<file path="src/rtl/dcache.sv">
// Direct-mapped, write-back, write-allocate data cache with multi-word lines and a blocking miss FSM.
// Optional hit/miss performance counters are built when DCACHE_PERF_EN is defined.
`ifndef XLEN
`define XLEN 32
`endif

module dcache #(
  parameter int NUM_CACHE_LINES = 4,
  parameter int LINE_WORDS      = 4,
  parameter int ADDR_WIDTH      = `XLEN,
  parameter int DATA_WIDTH      = `XLEN
`ifdef DCACHE_PERF_EN
  ,
  parameter int CNT_WIDTH       = 32
`endif
) (
  input  logic                             clk,
  input  logic                             rst,
  input  logic                             req_valid,
  input  logic                             req_write,
  input  logic [ADDR_WIDTH-1:0]            req_addr,
  input  logic [DATA_WIDTH-1:0]            req_wdata,
  output logic                             req_ready,
  output logic                             resp_valid,
  output logic [DATA_WIDTH-1:0]            resp_rdata,
  output logic                             mem_req_valid,
  output logic                             mem_req_write,
  output logic [ADDR_WIDTH-1:0]            mem_req_addr,
  output logic [LINE_WORDS*DATA_WIDTH-1:0] mem_req_wdata,
  input  logic                             mem_req_ready,
  input  logic                             mem_resp_valid,
  input  logic [LINE_WORDS*DATA_WIDTH-1:0] mem_resp_rdata
`ifdef DCACHE_PERF_EN
  ,
  output logic [CNT_WIDTH-1:0]             hit_count,
  output logic [CNT_WIDTH-1:0]             miss_count
`endif
);

  localparam int OB     = $clog2(LINE_WORDS);
  localparam int IB     = $clog2(NUM_CACHE_LINES);
  localparam int TAG_W  = ADDR_WIDTH - OB - IB;
  localparam int LINE_W = LINE_WORDS * DATA_WIDTH;

  typedef enum logic [2:0] {
    S_IDLE,
    S_LOOKUP,
    S_WB,
    S_REFILL_REQ,
    S_REFILL_WAIT
  } state_t;

  state_t state_q, state_d;

  logic                  req_write_q;
  logic [ADDR_WIDTH-1:0] req_addr_q;
  logic [DATA_WIDTH-1:0] req_wdata_q;

  logic [NUM_CACHE_LINES-1:0] valid_q;
  logic [NUM_CACHE_LINES-1:0] dirty_q;
  logic [TAG_W-1:0]           tag_q  [NUM_CACHE_LINES];
  logic [LINE_W-1:0]          data_q [NUM_CACHE_LINES];

  logic [OB-1:0]         cur_off;
  logic [IB-1:0]         cur_idx;
  logic [TAG_W-1:0]      cur_tag;
  logic [LINE_W-1:0]     cur_line;
  logic [LINE_W-1:0]     merged_line;
  logic [DATA_WIDTH-1:0] cur_words [LINE_WORDS];
  logic                  hit;
  logic                  victim_dirty;
  logic                  store_hit;
  logic                  refill_done;

  assign cur_off      = req_addr_q[OB-1:0];
  assign cur_idx      = req_addr_q[OB+IB-1:OB];
  assign cur_tag      = req_addr_q[ADDR_WIDTH-1:OB+IB];
  assign cur_line     = data_q[cur_idx];
  assign hit          = valid_q[cur_idx] && (tag_q[cur_idx] == cur_tag);
  assign victim_dirty = valid_q[cur_idx] && dirty_q[cur_idx];
  assign store_hit    = (state_q == S_LOOKUP) && hit && req_write_q;
  assign refill_done  = (state_q == S_REFILL_WAIT) && mem_resp_valid;

  // Split the selected line into words and build the store-merged copy.
  genvar gi;
  generate
    for (gi = 0; gi < LINE_WORDS; gi++) begin : g_words
      assign cur_words[gi] = cur_line[gi*DATA_WIDTH +: DATA_WIDTH];
      assign merged_line[gi*DATA_WIDTH +: DATA_WIDTH] =
        (cur_off == OB'(gi)) ? req_wdata_q : cur_line[gi*DATA_WIDTH +: DATA_WIDTH];
    end
  endgenerate

  always_ff @(posedge clk or posedge rst) begin
    if (rst) begin
      state_q <= S_IDLE;
    end else begin
      state_q <= state_d;
    end
  end

  always_comb begin
    state_d = state_q;
    unique case (state_q)
      S_IDLE: begin
        if (req_valid) state_d = S_LOOKUP;
      end
      S_LOOKUP: begin
        if (hit)               state_d = S_IDLE;
        else if (victim_dirty) state_d = S_WB;
        else                   state_d = S_REFILL_REQ;
      end
      S_WB: begin
        if (mem_req_ready) state_d = S_REFILL_REQ;
      end
      S_REFILL_REQ: begin
        if (mem_req_ready) state_d = S_REFILL_WAIT;
      end
      S_REFILL_WAIT: begin
        if (mem_resp_valid) state_d = S_LOOKUP;
      end
      default: state_d = S_IDLE;
    endcase
  end

  // Every output is gated by state so that reset forces them low at once.
  always_comb begin
    req_ready     = 1'b0;
    resp_valid    = 1'b0;
    resp_rdata    = '0;
    mem_req_valid = 1'b0;
    mem_req_write = 1'b0;
    mem_req_addr  = '0;
    mem_req_wdata = '0;
    unique case (state_q)
      S_IDLE: begin
        req_ready = 1'b1;
      end
      S_LOOKUP: begin
        if (hit) begin
          resp_valid = 1'b1;
          if (!req_write_q) resp_rdata = cur_words[cur_off];
        end
      end
      S_WB: begin
        mem_req_valid = 1'b1;
        mem_req_write = 1'b1;
        mem_req_addr  = {tag_q[cur_idx], cur_idx, {OB{1'b0}}};
        mem_req_wdata = cur_line;
      end
      S_REFILL_REQ: begin
        mem_req_valid = 1'b1;
        mem_req_addr  = {cur_tag, cur_idx, {OB{1'b0}}};
      end
      default: begin
      end
    endcase
  end

  always_ff @(posedge clk or posedge rst) begin
    if (rst) begin
      req_write_q <= 1'b0;
      req_addr_q  <= '0;
      req_wdata_q <= '0;
    end else if (state_q == S_IDLE && req_valid) begin
      req_write_q <= req_write;
      req_addr_q  <= req_addr;
      req_wdata_q <= req_wdata;
    end
  end

  always_ff @(posedge clk or posedge rst) begin
    if (rst) begin
      valid_q <= '0;
      dirty_q <= '0;
      for (int i = 0; i < NUM_CACHE_LINES; i++) tag_q[i] <= '0;
    end else if (refill_done) begin
      valid_q[cur_idx] <= 1'b1;
      dirty_q[cur_idx] <= 1'b0;
      tag_q[cur_idx]   <= cur_tag;
    end else if (store_hit) begin
      dirty_q[cur_idx] <= 1'b1;
    end
  end

  // Line data carries no reset; valid bits alone qualify it.
  always_ff @(posedge clk) begin
    if (refill_done) begin
      data_q[cur_idx] <= mem_resp_rdata;
    end else if (store_hit) begin
      data_q[cur_idx] <= merged_line;
    end
  end

`ifdef DCACHE_PERF_EN
  logic                 replay_q;
  logic [CNT_WIDTH-1:0] hit_cnt_q;
  logic [CNT_WIDTH-1:0] miss_cnt_q;

  always_ff @(posedge clk or posedge rst) begin
    if (rst) begin
      replay_q   <= 1'b0;
      hit_cnt_q  <= '0;
      miss_cnt_q <= '0;
    end else begin
      if (refill_done) begin
        replay_q <= 1'b1;
      end else if (state_q == S_LOOKUP) begin
        replay_q <= 1'b0;
      end
      if (state_q == S_LOOKUP && !replay_q) begin
        if (hit) hit_cnt_q  <= hit_cnt_q + 1'b1;
        else     miss_cnt_q <= miss_cnt_q + 1'b1;
      end
    end
  end

  assign hit_count  = hit_cnt_q;
  assign miss_count = miss_cnt_q;
`endif

endmodule

</file>
<file path="config.mk">
export PLATFORM = asap7
export DESIGN_NAME = dcache
export DESIGN_NICKNAME = d
export VERILOG_FILES = /design/src/rtl/dcache.sv
export SDC_FILE = /design/constraint.sdc
export NUM_CORES = 1
export LEC_CHECK = 0
export ABC_CLOCK_PERIOD_IN_PS = 1550
export BUFFER_PORTS_ARGS = -buffer_cell BUFx4_ASAP7_75t_R
export CAP_MARGIN = 15
export CORE_UTILIZATION = 49
export CORNER = TC
export DETAILED_ROUTE_END_ITERATION = 8
export PLACE_DENSITY_LB_ADDON = 0.2
export SETUP_SLACK_MARGIN = 5.0
export SLEW_MARGIN = 20
export SYNTH_ARGS = -nofsm -noshare
export SYNTH_HDL_FRONTEND = slang
export SYNTH_SLANG_ARGS = --single-unit
</file>
<file path="constraint.sdc">
# times in ps, capacitances in fF
create_clock -name clk -period 1550 [get_ports clk]
set_input_delay 155 -clock clk [delete_from_list [all_inputs] [get_ports clk]]
set_output_delay 155 -clock clk [all_outputs]
set_load 2 [all_outputs]
</file>
==> results.toml, run 1 <==
[sta]
timing.slew.headroom_pct = 6.76
tightest_slew_ps = 298
finalMaxSlewViolations = 0
fin_setup_tns_ps = 0
fin_crit_sh_pct = 67.8
clock_skew_ps = 13.0
finalHoldViolCount = 0
rsz0062_at_grt = "no"
setup_viol_count_final = 0
setup_ws_ps = 499
timing.hold.ws_ps = 55.4
fmax_mhz = 952
period_needed_ps = 1051

[power]
fin_total_pwr_mw = 3.07
internal_power_mw = 1.66
pwr_density_cell_nw_per_um2 = 4000
switching_share_pct = 46.1
p_leak_nw = 731
clkPwrFrac_pct = 14.0
vdd_drop_max_v = 0.00204
power_frac_comb_pct = 60.2
p_seq_share_pct = 25.7
power.net_switching_mw = 1.42

[die]
dieArea_um2 = 1640
core_area_um2 = 1470
die_height_um = 40.5
fp-row-count = 142
io_pins = 394
die_w_um = 40.5
start_util_pct = 49.2

[place]
io_buffers = 391
dpl_cell_area_um2 = 741
placed_cells = 6357
dp_hpwl_um = 14100
gp_congestion = 0.602
dp_worst_setup_slack_ps = 568

[critical_path]
cp.required_ps = 1637
start_kind = "register"
end_kind = "register"
cp_max_fo = 146
crit_type = "reg2reg"
crit_arrival_ps = 1138

[drt]
wl_per_cell_um = 3.37
drc_errors = 0
postRouteAntennaNets = 0
num_vias = 58200
routed_wl_um = 21800
via_per_inst = 9.02
dr.pass1.iters = 4
first_iter_violations = 1803

[layout]
finalNonFillerCells = 6457
postLayoutCellArea_um2 = 768
area_delta_synth_final_pct = 5.81
drive_gt1_share_pct = 33.3
n_antenna_cell = 0
nets = 6266
fin_util_pct = 52.1

[cts]
cts_max_level = 2
clkLatencyLatePin_ps = 107
hold_buffers = 0
path_clk_slew_ps = 20
postCtsSetupRepairBufs = 0
root_buffer = "BUFx8"
numCtsBuffers = 43
cts_sinks = 700
cts_resized = 0
cts.path.max_buffers = 3
cts_tree = "done"

[synthesis]
syn-instance-count = 6022
synth-seq-area-share_pct = 30.4
postSynthAreaPerCell_um2 = 0.121
ys_warn_count = 1
synth.distinct_cells = 36
synth_seq_cells = 700
syn-cell-area_um2 = 726

[global_route]
globalRoute.totalOverflow = 0
grt_max_degree = 194
first_global_vias = 48100
grt.total_usage_pct = 15.1
grt_pass1_wl_um = 30800

[flow_run]
cap_viol_max_count = 0

[outcome]
status = "finished clean"

[hold_path]
hp-class = "reg2reg"
[registers in the layout (all words and copies together) (netlist names)]
name,cells
dirty_q,4
valid_q,4
data_q,512
req_write_q,1
state_q,3
req_wdata_q,32
req_addr_q,32
tag_q,112
[critical path, stage by stage, from the launching register on]
cell and delay, ps:
DFFASRHQNx1 56, BUFx3 69, INVx4 83, BUFx3 86, OA211x2 84, OA21x2 27, OR5x1 45, OR5x1 57
OR5x2 122, BUFx10 82, BUFx6f 92, NAND3x1 44, AND3x1 30
[power by group through the flow]
stage               clock network (mW)  registers (mW)  logic [mW]
floorplan                            0           0.731        1.51
global placement                     0           0.807        1.77
detailed placement                   0           0.807        1.77
CTS                              0.430           0.791        1.78
global route                     0.445           0.795        1.90
finish                           0.430           0.791        1.85
[area by class of cell]
type | count | area [µm²]
clock buffers | 65 | 16.4
clock inverters | 13 | 1.09
fillers | 7813 | 706
inverters | 200 | 8.89
multi-input cells | 4449 | 444
flip-flops and latches | 700 | 221
well taps | 356 | 10.4
tie cells | 190 | 8.31
repair buffers | 484 | 58.2
[cells by family after synthesis]
family          synth area share, %
other cells                  0.0121
buf+inv                        8.42
simple gates                   37.3
compound gates                 23.8
xor+xnor                      0.110
flops                          30.4
[per-layer routing]
| layer | wire, µm | global-route usage (%) | vias up |
|---|---|---|---|
| M1 | - | - | 21100 |
| M2 | 7860 | 36.1 | 32000 |
| M3 | 9960 | 28.4 | 4673 |
| M4 | 3040 | 5.74 | 455 |
| M5 | 877 | 4.02 | 8 |
| M6 | 10 | 0 | 0 |
| M7 | 0 | 0 | - |
[placed cells by master (no fill, tap or decap), types with 6 or more instances in the layout]
master / count
NAND3x1: 130
OA211x2: 254
INVx3: 7
BUFx4f: 8
BUFx24: 23
TIEHIx1: 188
BUFx10: 13
BUFx4: 391
BUFx6f: 25
OR5x1: 10
OA21x2: 440
NOR3x1: 6
AOI211x1: 6
DFFHQNx1: 512
AOI21x1: 190
DFFASRHQNx1: 188
NOR2x1: 10
BUFx3: 38
INVx1: 196
AO21x1: 169
AND2x2: 677
AND3x1: 578
AOI22x1: 384
OAI21x1: 10
AO211x2: 8
OR3x1: 1045
BUFx8: 7
NAND2x1: 434
BUFx16f: 39
OR2x2: 77
[Yosys cell counts]
| library cell | n | share of area, % |
|---|---|---|
| AND5x1 | 1 | 0.016 |
| AOI22x1 | 384 | 7.7 |
| AO22x1 | 5 | 0.090 |
| NOR2x1 | 10 | 0.12 |
| AO21x1 | 169 | 2.0 |
| AO32x1 | 1 | 0.016 |
| NOR3x1 | 6 | 0.13 |
| AND2x2 | 677 | 8.2 |
| OR2x2 | 77 | 0.93 |
| OA21x2 | 440 | 6.2 |
| BUFx12f | 2 | 0.072 |
| OAI21x1 | 10 | 0.16 |
| OR5x1 | 11 | 0.18 |
| NAND3x1 | 130 | 2.9 |
| XNOR2x2 | 5 | 0.11 |
| OR3x1 | 1045 | 13 |
| AOI21x1 | 190 | 3.1 |
| AND3x1 | 578 | 7.0 |
| BUFx6f | 14 | 0.28 |
| BUFx4f | 12 | 0.19 |
| INVx1 | 200 | 1.2 |
| BUFx3 | 103 | 1.2 |
| NAND2x1 | 434 | 5.2 |
| OA22x2 | 1 | 0.020 |
| AOI211x1 | 6 | 0.14 |
| TIELOx1 | 1 | 0.0060 |
| TIEHIx1 | 1 | 0.0060 |
| OAI22x1 | 2 | 0.040 |
| OA211x2 | 254 | 4.1 |
| AND4x1 | 1 | 0.014 |
| OA33x2 | 1 | 0.020 |
| AO211x2 | 8 | 0.26 |
| DFFHQNx1 | 512 | 21 |
| DFFASRHQNx1 | 188 | 9.8 |
| OR4x1 | 3 | 0.042 |
| BUFx2 | 540 | 5.4 |
[path summary, 6_finish.rpt]
check | from | slack [ps] | cells after the start | to
max | req_addr_q[2] | 499 | 12 | data_q[2][116]
min | valid_q[2] | 55 | 1 | valid_q[2]
max reg2reg | req_addr_q[2] | 499 | 12 | data_q[2][116]
min reg2reg | valid_q[2] | 55 | 1 | valid_q[2]
max in group asynchronous | rst | 1252 | 4 | tag_q[7]
min in group asynchronous | rst | 95 | 2 | req_addr_q[25]
No activity file was read; power rests on OpenSTA's default activity.
==> run 2: changes to the inputs <==
ABC_AREA = 1   (was unset)
ABC_CLOCK_PERIOD_IN_PS = 890   (was 1550)
clock period = 890 ps   (was 1550 ps; I/O delays follow)
==> results.toml, run 2 <==
[outcome]
status = "finished clean"

[global_route]
grt_pass1_wl_um = 26200
globalRoute.totalOverflow = 0
first_global_vias = 38900
grt.total_usage_pct = 15.6
grt_max_degree = 152

[synthesis]
syn-instance-count = 4869
synth.distinct_cells = 31
synth_area_leaders = "DFFHQNx1 24%, OAI21x1 23%, DFFASRHQNx1 12%"
synth_area_leader_cell = "DFFHQNx1"
postSynthAreaPerCell_um2 = 0.126
ys_warn_count = 1
synth_seq_cells = 700
ys.flop_type = "DFFHQNx1"
synthTopCellsByCount = "1232 x OAI21x1, 789 x INVx1, 512 x DFFHQNx1"
synth-seq-area-share_pct = 35.9
synth.most_common_cell = "OAI21x1"
synth_top_area_share_pct = 24.3
async_flop_share_pct = 26.9
syn-cell-area_um2 = 614

[sta]
rsz0062_at_grt = "no"
fmax_mhz = 1200
fin_setup_tns_ps = 0
period_needed_ps = 833
fin_crit_sh_pct = 93.6
setup_viol_count_final = 0
timing.slew.headroom_pct = 19.9
tightest_slew_ps = 256
setup_ws_ps = 56.9
finalMaxSlewViolations = 0
timing.hold.ws_ps = 9.96
finalHoldViolCount = 0
clock_skew_ps = 14.5

[drt]
wl_per_cell_um = 3.40
dr.pass1.iters = 4
via_per_inst = 8.50
postRouteAntennaNets = 0
routed_wl_um = 18700
drc_errors = 0
first_iter_violations = 1086
num_vias = 46700

[critical_path]
cpMostUsedCell = "NOR2x1"
end_kind = "primary output"
crit_type = "reg2out"
crit_arrival_ps = 744
rr_worst_depth = 16
cp_max_fo = 96
cpMaxStageDelayCell = "NAND2x1"
start_kind = "register"
cp.required_ps = 801
reg2reg_slack_ps = 103
cp_cell_sequence = "BUFx6f -> NAND2x1 -> NOR2x1 -> NOR2x1 -> NAND2x1 -> OAI21x1 -> NOR2x1 -> NAND2x1 -> NOR2x1 -> NAND2x2 -> NOR2x2 -> NAND2x2 -> NOR2x1 -> BUFx3 -> OA21x2 -> BUFx4"
slowest_delay_ps = 79

[layout]
layout_commonest_cell = "OAI21x1"
drive_gt1_share_pct = 15.1
final_cell_mix = "1232 x OAI21x1, 783 x INVx1, 512 x DFFHQNx1, 392 x BUFx4, 328 x NOR2x1"
fin_util_pct = 53.8
nets = 5342
largest_register_ffs = 512
n_antenna_cell = 0
largest_register = "data_q"
reg.largest.list = "data_q x512, tag_q x112"
area_delta_synth_final_pct = 8.66

[power]
vdd_drop_max_v = 0.00313
pwr_density_cell_nw_per_um2 = 6820
fin_total_pwr_mw = 4.55
p_leak_nw = 578

[place]
io_buffers = 391
dp_hpwl_um = 12100
gp_congestion = 0.596
dp_worst_setup_slack_ps = 189

[flow_run]
cap_viol_max_count = 0

[cts]
cts_resized = 0
hold_buffers = 1
cts_sinks = 700
path_clk_slew_ps = 23
clkLatencyLatePin_ps = 109
postCtsSetupRepairBufs = 0
cts_tree = "done"
numCtsBuffers = 42
cts_max_level = 2
root_buffer = "BUFx8"
cts.path.max_buffers = 3

[die]
die_w_um = 37.4
start_util_pct = 49.5
io_pins = 394
dieArea_um2 = 1400
die_height_um = 37.4
fp-row-count = 130
core_area_um2 = 1240

[hold_path]
hp-class = "in2reg"
whs_path_depth = 2
run 2: layout make-up:
cell class | count | area (µm²)
Inverter | 791 | 34.9
Tie cell | 190 | 8.31
Multi-Input combinational cell | 2956 | 325
Clock buffer | 65 | 15.6
Fill cell | 6603 | 574
Timing Repair Buffer | 463 | 51.6
Clock inverter | 10 | 1.57
Tap cell | 326 | 9.51
Sequential cell | 700 | 221
run 2: report_power, final:
| part | internal (mW) | leakage (nW) | switching, mW | total (mW) |
|---|---|---|---|---|
| Combinational | 0.767 | 405 | 1.52 | 2.29 |
| Sequential | 1.36 | 147 | 0.184 | 1.54 |
| Clock | 0.369 | 25.4 | 0.355 | 0.724 |
| Total | 2.49 | 578 | 2.06 | 4.55 |
run 2: cell families (layout without fill, tap and decap cells):
kind of cell,count (synthesis),in the layout,share of synthesized area [%]
AOI/OAI and AO/OA,1995,1995,37.4
buffers and inverters,1211,1329,11.1
and+or+nand+nor,956,956,15.5
DFF,700,700,35.9
xor gates and xnor gates,5,5,0.131
other,2,190,0.0142
run 2: critical path: cells and delay by family, from the launching register on:
family                 cells  cell delay, ps
flip-flops                 1              73
AO/OA/AOI/OAI              2              50
AND/OR/NAND/NOR           11             303
buffers and inverters      3             132
run 2: metrics by stage:
| stage | std cells | area [µm²] |
|---|---|---|
| final | 5501 | 668 |
| after global routing | 5501 | 668 |
| after CTS | 5494 | 665 |
| after detailed placement | 5418 | 648 |
| after global placement | 5418 | 648 |
| after floorplan | 5057 | 623 |
run 2: per-layer routing:
metal / GRT usage [%] / up-vias / wire length [µm]
M4: 5.50 / 425 / 2620
M2: 37.2 / 26100 / 6720
M6: 0 / 2 / 2
M3: 30.0 / 3747 / 8660
M1: - / 16500 / -
M7: 0 / - / 0
M5: 3.80 / 4 / 703
run 2: worst paths after layout:
| kind | from | end |
|---|---|---|
| setup / recovery | req_addr_q[2] | resp_rdata[19] |
| hold / removal | req_wdata[5] | req_wdata_q[5] |
| setup reg to reg | req_addr_q[2] | data_q[0][26] |
| hold reg to reg | valid_q[3] | valid_q[3] |
| max in group asynchronous | rst | tag_q[40] |
| min in group asynchronous | rst | tag_q[87] |
==> run 3: changes to the inputs <==
ABC_AREA = unset   (was 1)
==> results.toml, run 3 (same netlist as run 1, synthesis figures left out) <==
[global_route]
grt_max_degree = 233
globalRoute.totalOverflow = 0
grt.total_usage_pct = 15.2
grt_pass1_wl_um = 30900
first_global_vias = 48400

[sta]
timing.hold.ws_ps = 9.90
finalMaxSlewViolations = 138
finalHoldViolCount = 0
setup_viol_count_final = 0
timing.slew.headroom_pct = -40.6
fmax_mhz = 1240
period_needed_ps = 805
fin_crit_sh_pct = 90.5
fin_setup_tns_ps = 0
rsz0062_at_grt = "no"
clock_skew_ps = 15.9
tightest_slew_ps = 450

[critical_path]
crit_end = "resp_rdata[13]"
cp_max_fo = 175
r2r-start = "req_addr_q[3]"
crit_arrival_ps = 716
crit_type = "reg2out"
rr_worst_depth = 10
slowest_delay_ps = 80
critPathBufInv = 4
critPathTopFamily = "buffers and inverters"
start_kind = "register"
worstReg2RegEnd = "data_q[2][26]"
cp.required_ps = 801
cpMaxStageDelayCell = "BUFx10"
startpoint = "req_addr_q[3]"
cp_cell_sequence = "BUFx10 -> BUFx10 -> BUFx24 -> OA211x2 -> AO21x1 -> OA211x2 -> OA21x2 -> BUFx4"
cp.depth = 8
reg2reg_slack_ps = 154
end_kind = "primary output"

[place]
placed_cells = 6376
dp_hpwl_um = 14200
gp_congestion = 0.602
dpl_cell_area_um2 = 743
io_buffers = 391

[drt]
drc_errors = 0
routed_wl_um = 21700
dr.pass1.iters = 5
first_iter_violations = 1941
num_vias = 57700
wl_per_cell_um = 3.36
postRouteAntennaNets = 0
via_per_inst = 8.91

[cts]
cts_resized = 0
clkLatencyLatePin_ps = 110
cts_sinks = 700
cts_tree = "done"
postCtsSetupRepairBufs = 0
root_buffer = "BUFx8"
numCtsBuffers = 43
cts_max_level = 2
path_clk_slew_ps = 20
hold_buffers = 0
cts.path.max_buffers = 3

[outcome]
status = "finished, violations left"
violations = "max-slew violations"

[die]
start_util_pct = 49.2
io_pins = 394
core_area_um2 = 1470
die_height_um = 40.5
die_w_um = 40.5
dieArea_um2 = 1640
fp-row-count = 142

[layout]
finalNonFillerCells = 6470
area_delta_synth_final_pct = 5.74
n_antenna_cell = 0
postLayoutCellArea_um2 = 768
layout_commonest_cell = "OR3x1"
reg.largest.list = "data_q x512, tag_q x112"
fillCellCount = 7823
nets = 6278
final_cell_mix = "1045 x OR3x1, 677 x AND2x2, 578 x AND3x1, 512 x DFFHQNx1, 440 x OA21x2"
drive_gt1_share_pct = 33.4
largest_register_ffs = 512
largest_register = "data_q"

[power]
pwr_density_cell_nw_per_um2 = 6980
p_leak_nw = 729
vdd_drop_max_v = 0.00476

[hold_path]
hp-class = "in2reg"
hold_start = "req_addr[10]"

[flow_run]
cap_viol_max_count = 0
[run 3: area by class of cell]
cell class	instances	area (µm²)	share of cell area (%)
clock inverter	11	1.39	0.180
tap	356	10.4	1.35
clock buffer	68	17.2	2.25
tie	190	8.31	1.08
sequential	700	221	28.7
timing repair buffer	496	56.6	7.38
inverter	200	8.89	1.16
multi-input combinational	4449	444	57.9
[run 3: worst min-delay path by stage]
| stage | endpoint | slack [ps] | cells after the start |
|---|---|---|---|
| 3_3_place_gp | valid_q[2] | 56 | 1 |
| 2_1_floorplan | valid_q[2] | 54 | 1 |
| 3_5_place_dp | valid_q[2] | 56 | 1 |
| 5_1_grt | req_addr_q[22] | 0.1 | 2 |
| 6_report | req_addr_q[10] | 10 | 2 |
| 4_1_cts | req_addr_q[24] | 0.2 | 2 |
[run 3: routing by layer]
metal / wire, µm / GRT usage, %
M2: 7800 / 35.7
M3: 10200 / 29.3
M4: 2980 / 5.83
M5: 714 / 3.39
M6: 24 / 0.157
M7: 14 / 0.0838
[run 3: metrics by stage]
stage | util, % | power [mW] | setup WS [ps]
final | 52.1 | 5.36 | 84.6
after global routing | 52.1 | 5.47 | 77.3
after CTS | 51.7 | 5.26 | 107
after detailed placement | 50.4 | 4.50 | 200
after global placement | 50.4 | 4.49 | 205
after floorplan | - | 3.90 | 287
[run 3: power by group]
part	leakage (nW)	internal, mW	total, mW	switching [mW]
sequential	149	1.15	1.38	0.229
clock	27.7	0.408	0.775	0.366
combinational	552	1.32	3.20	1.88
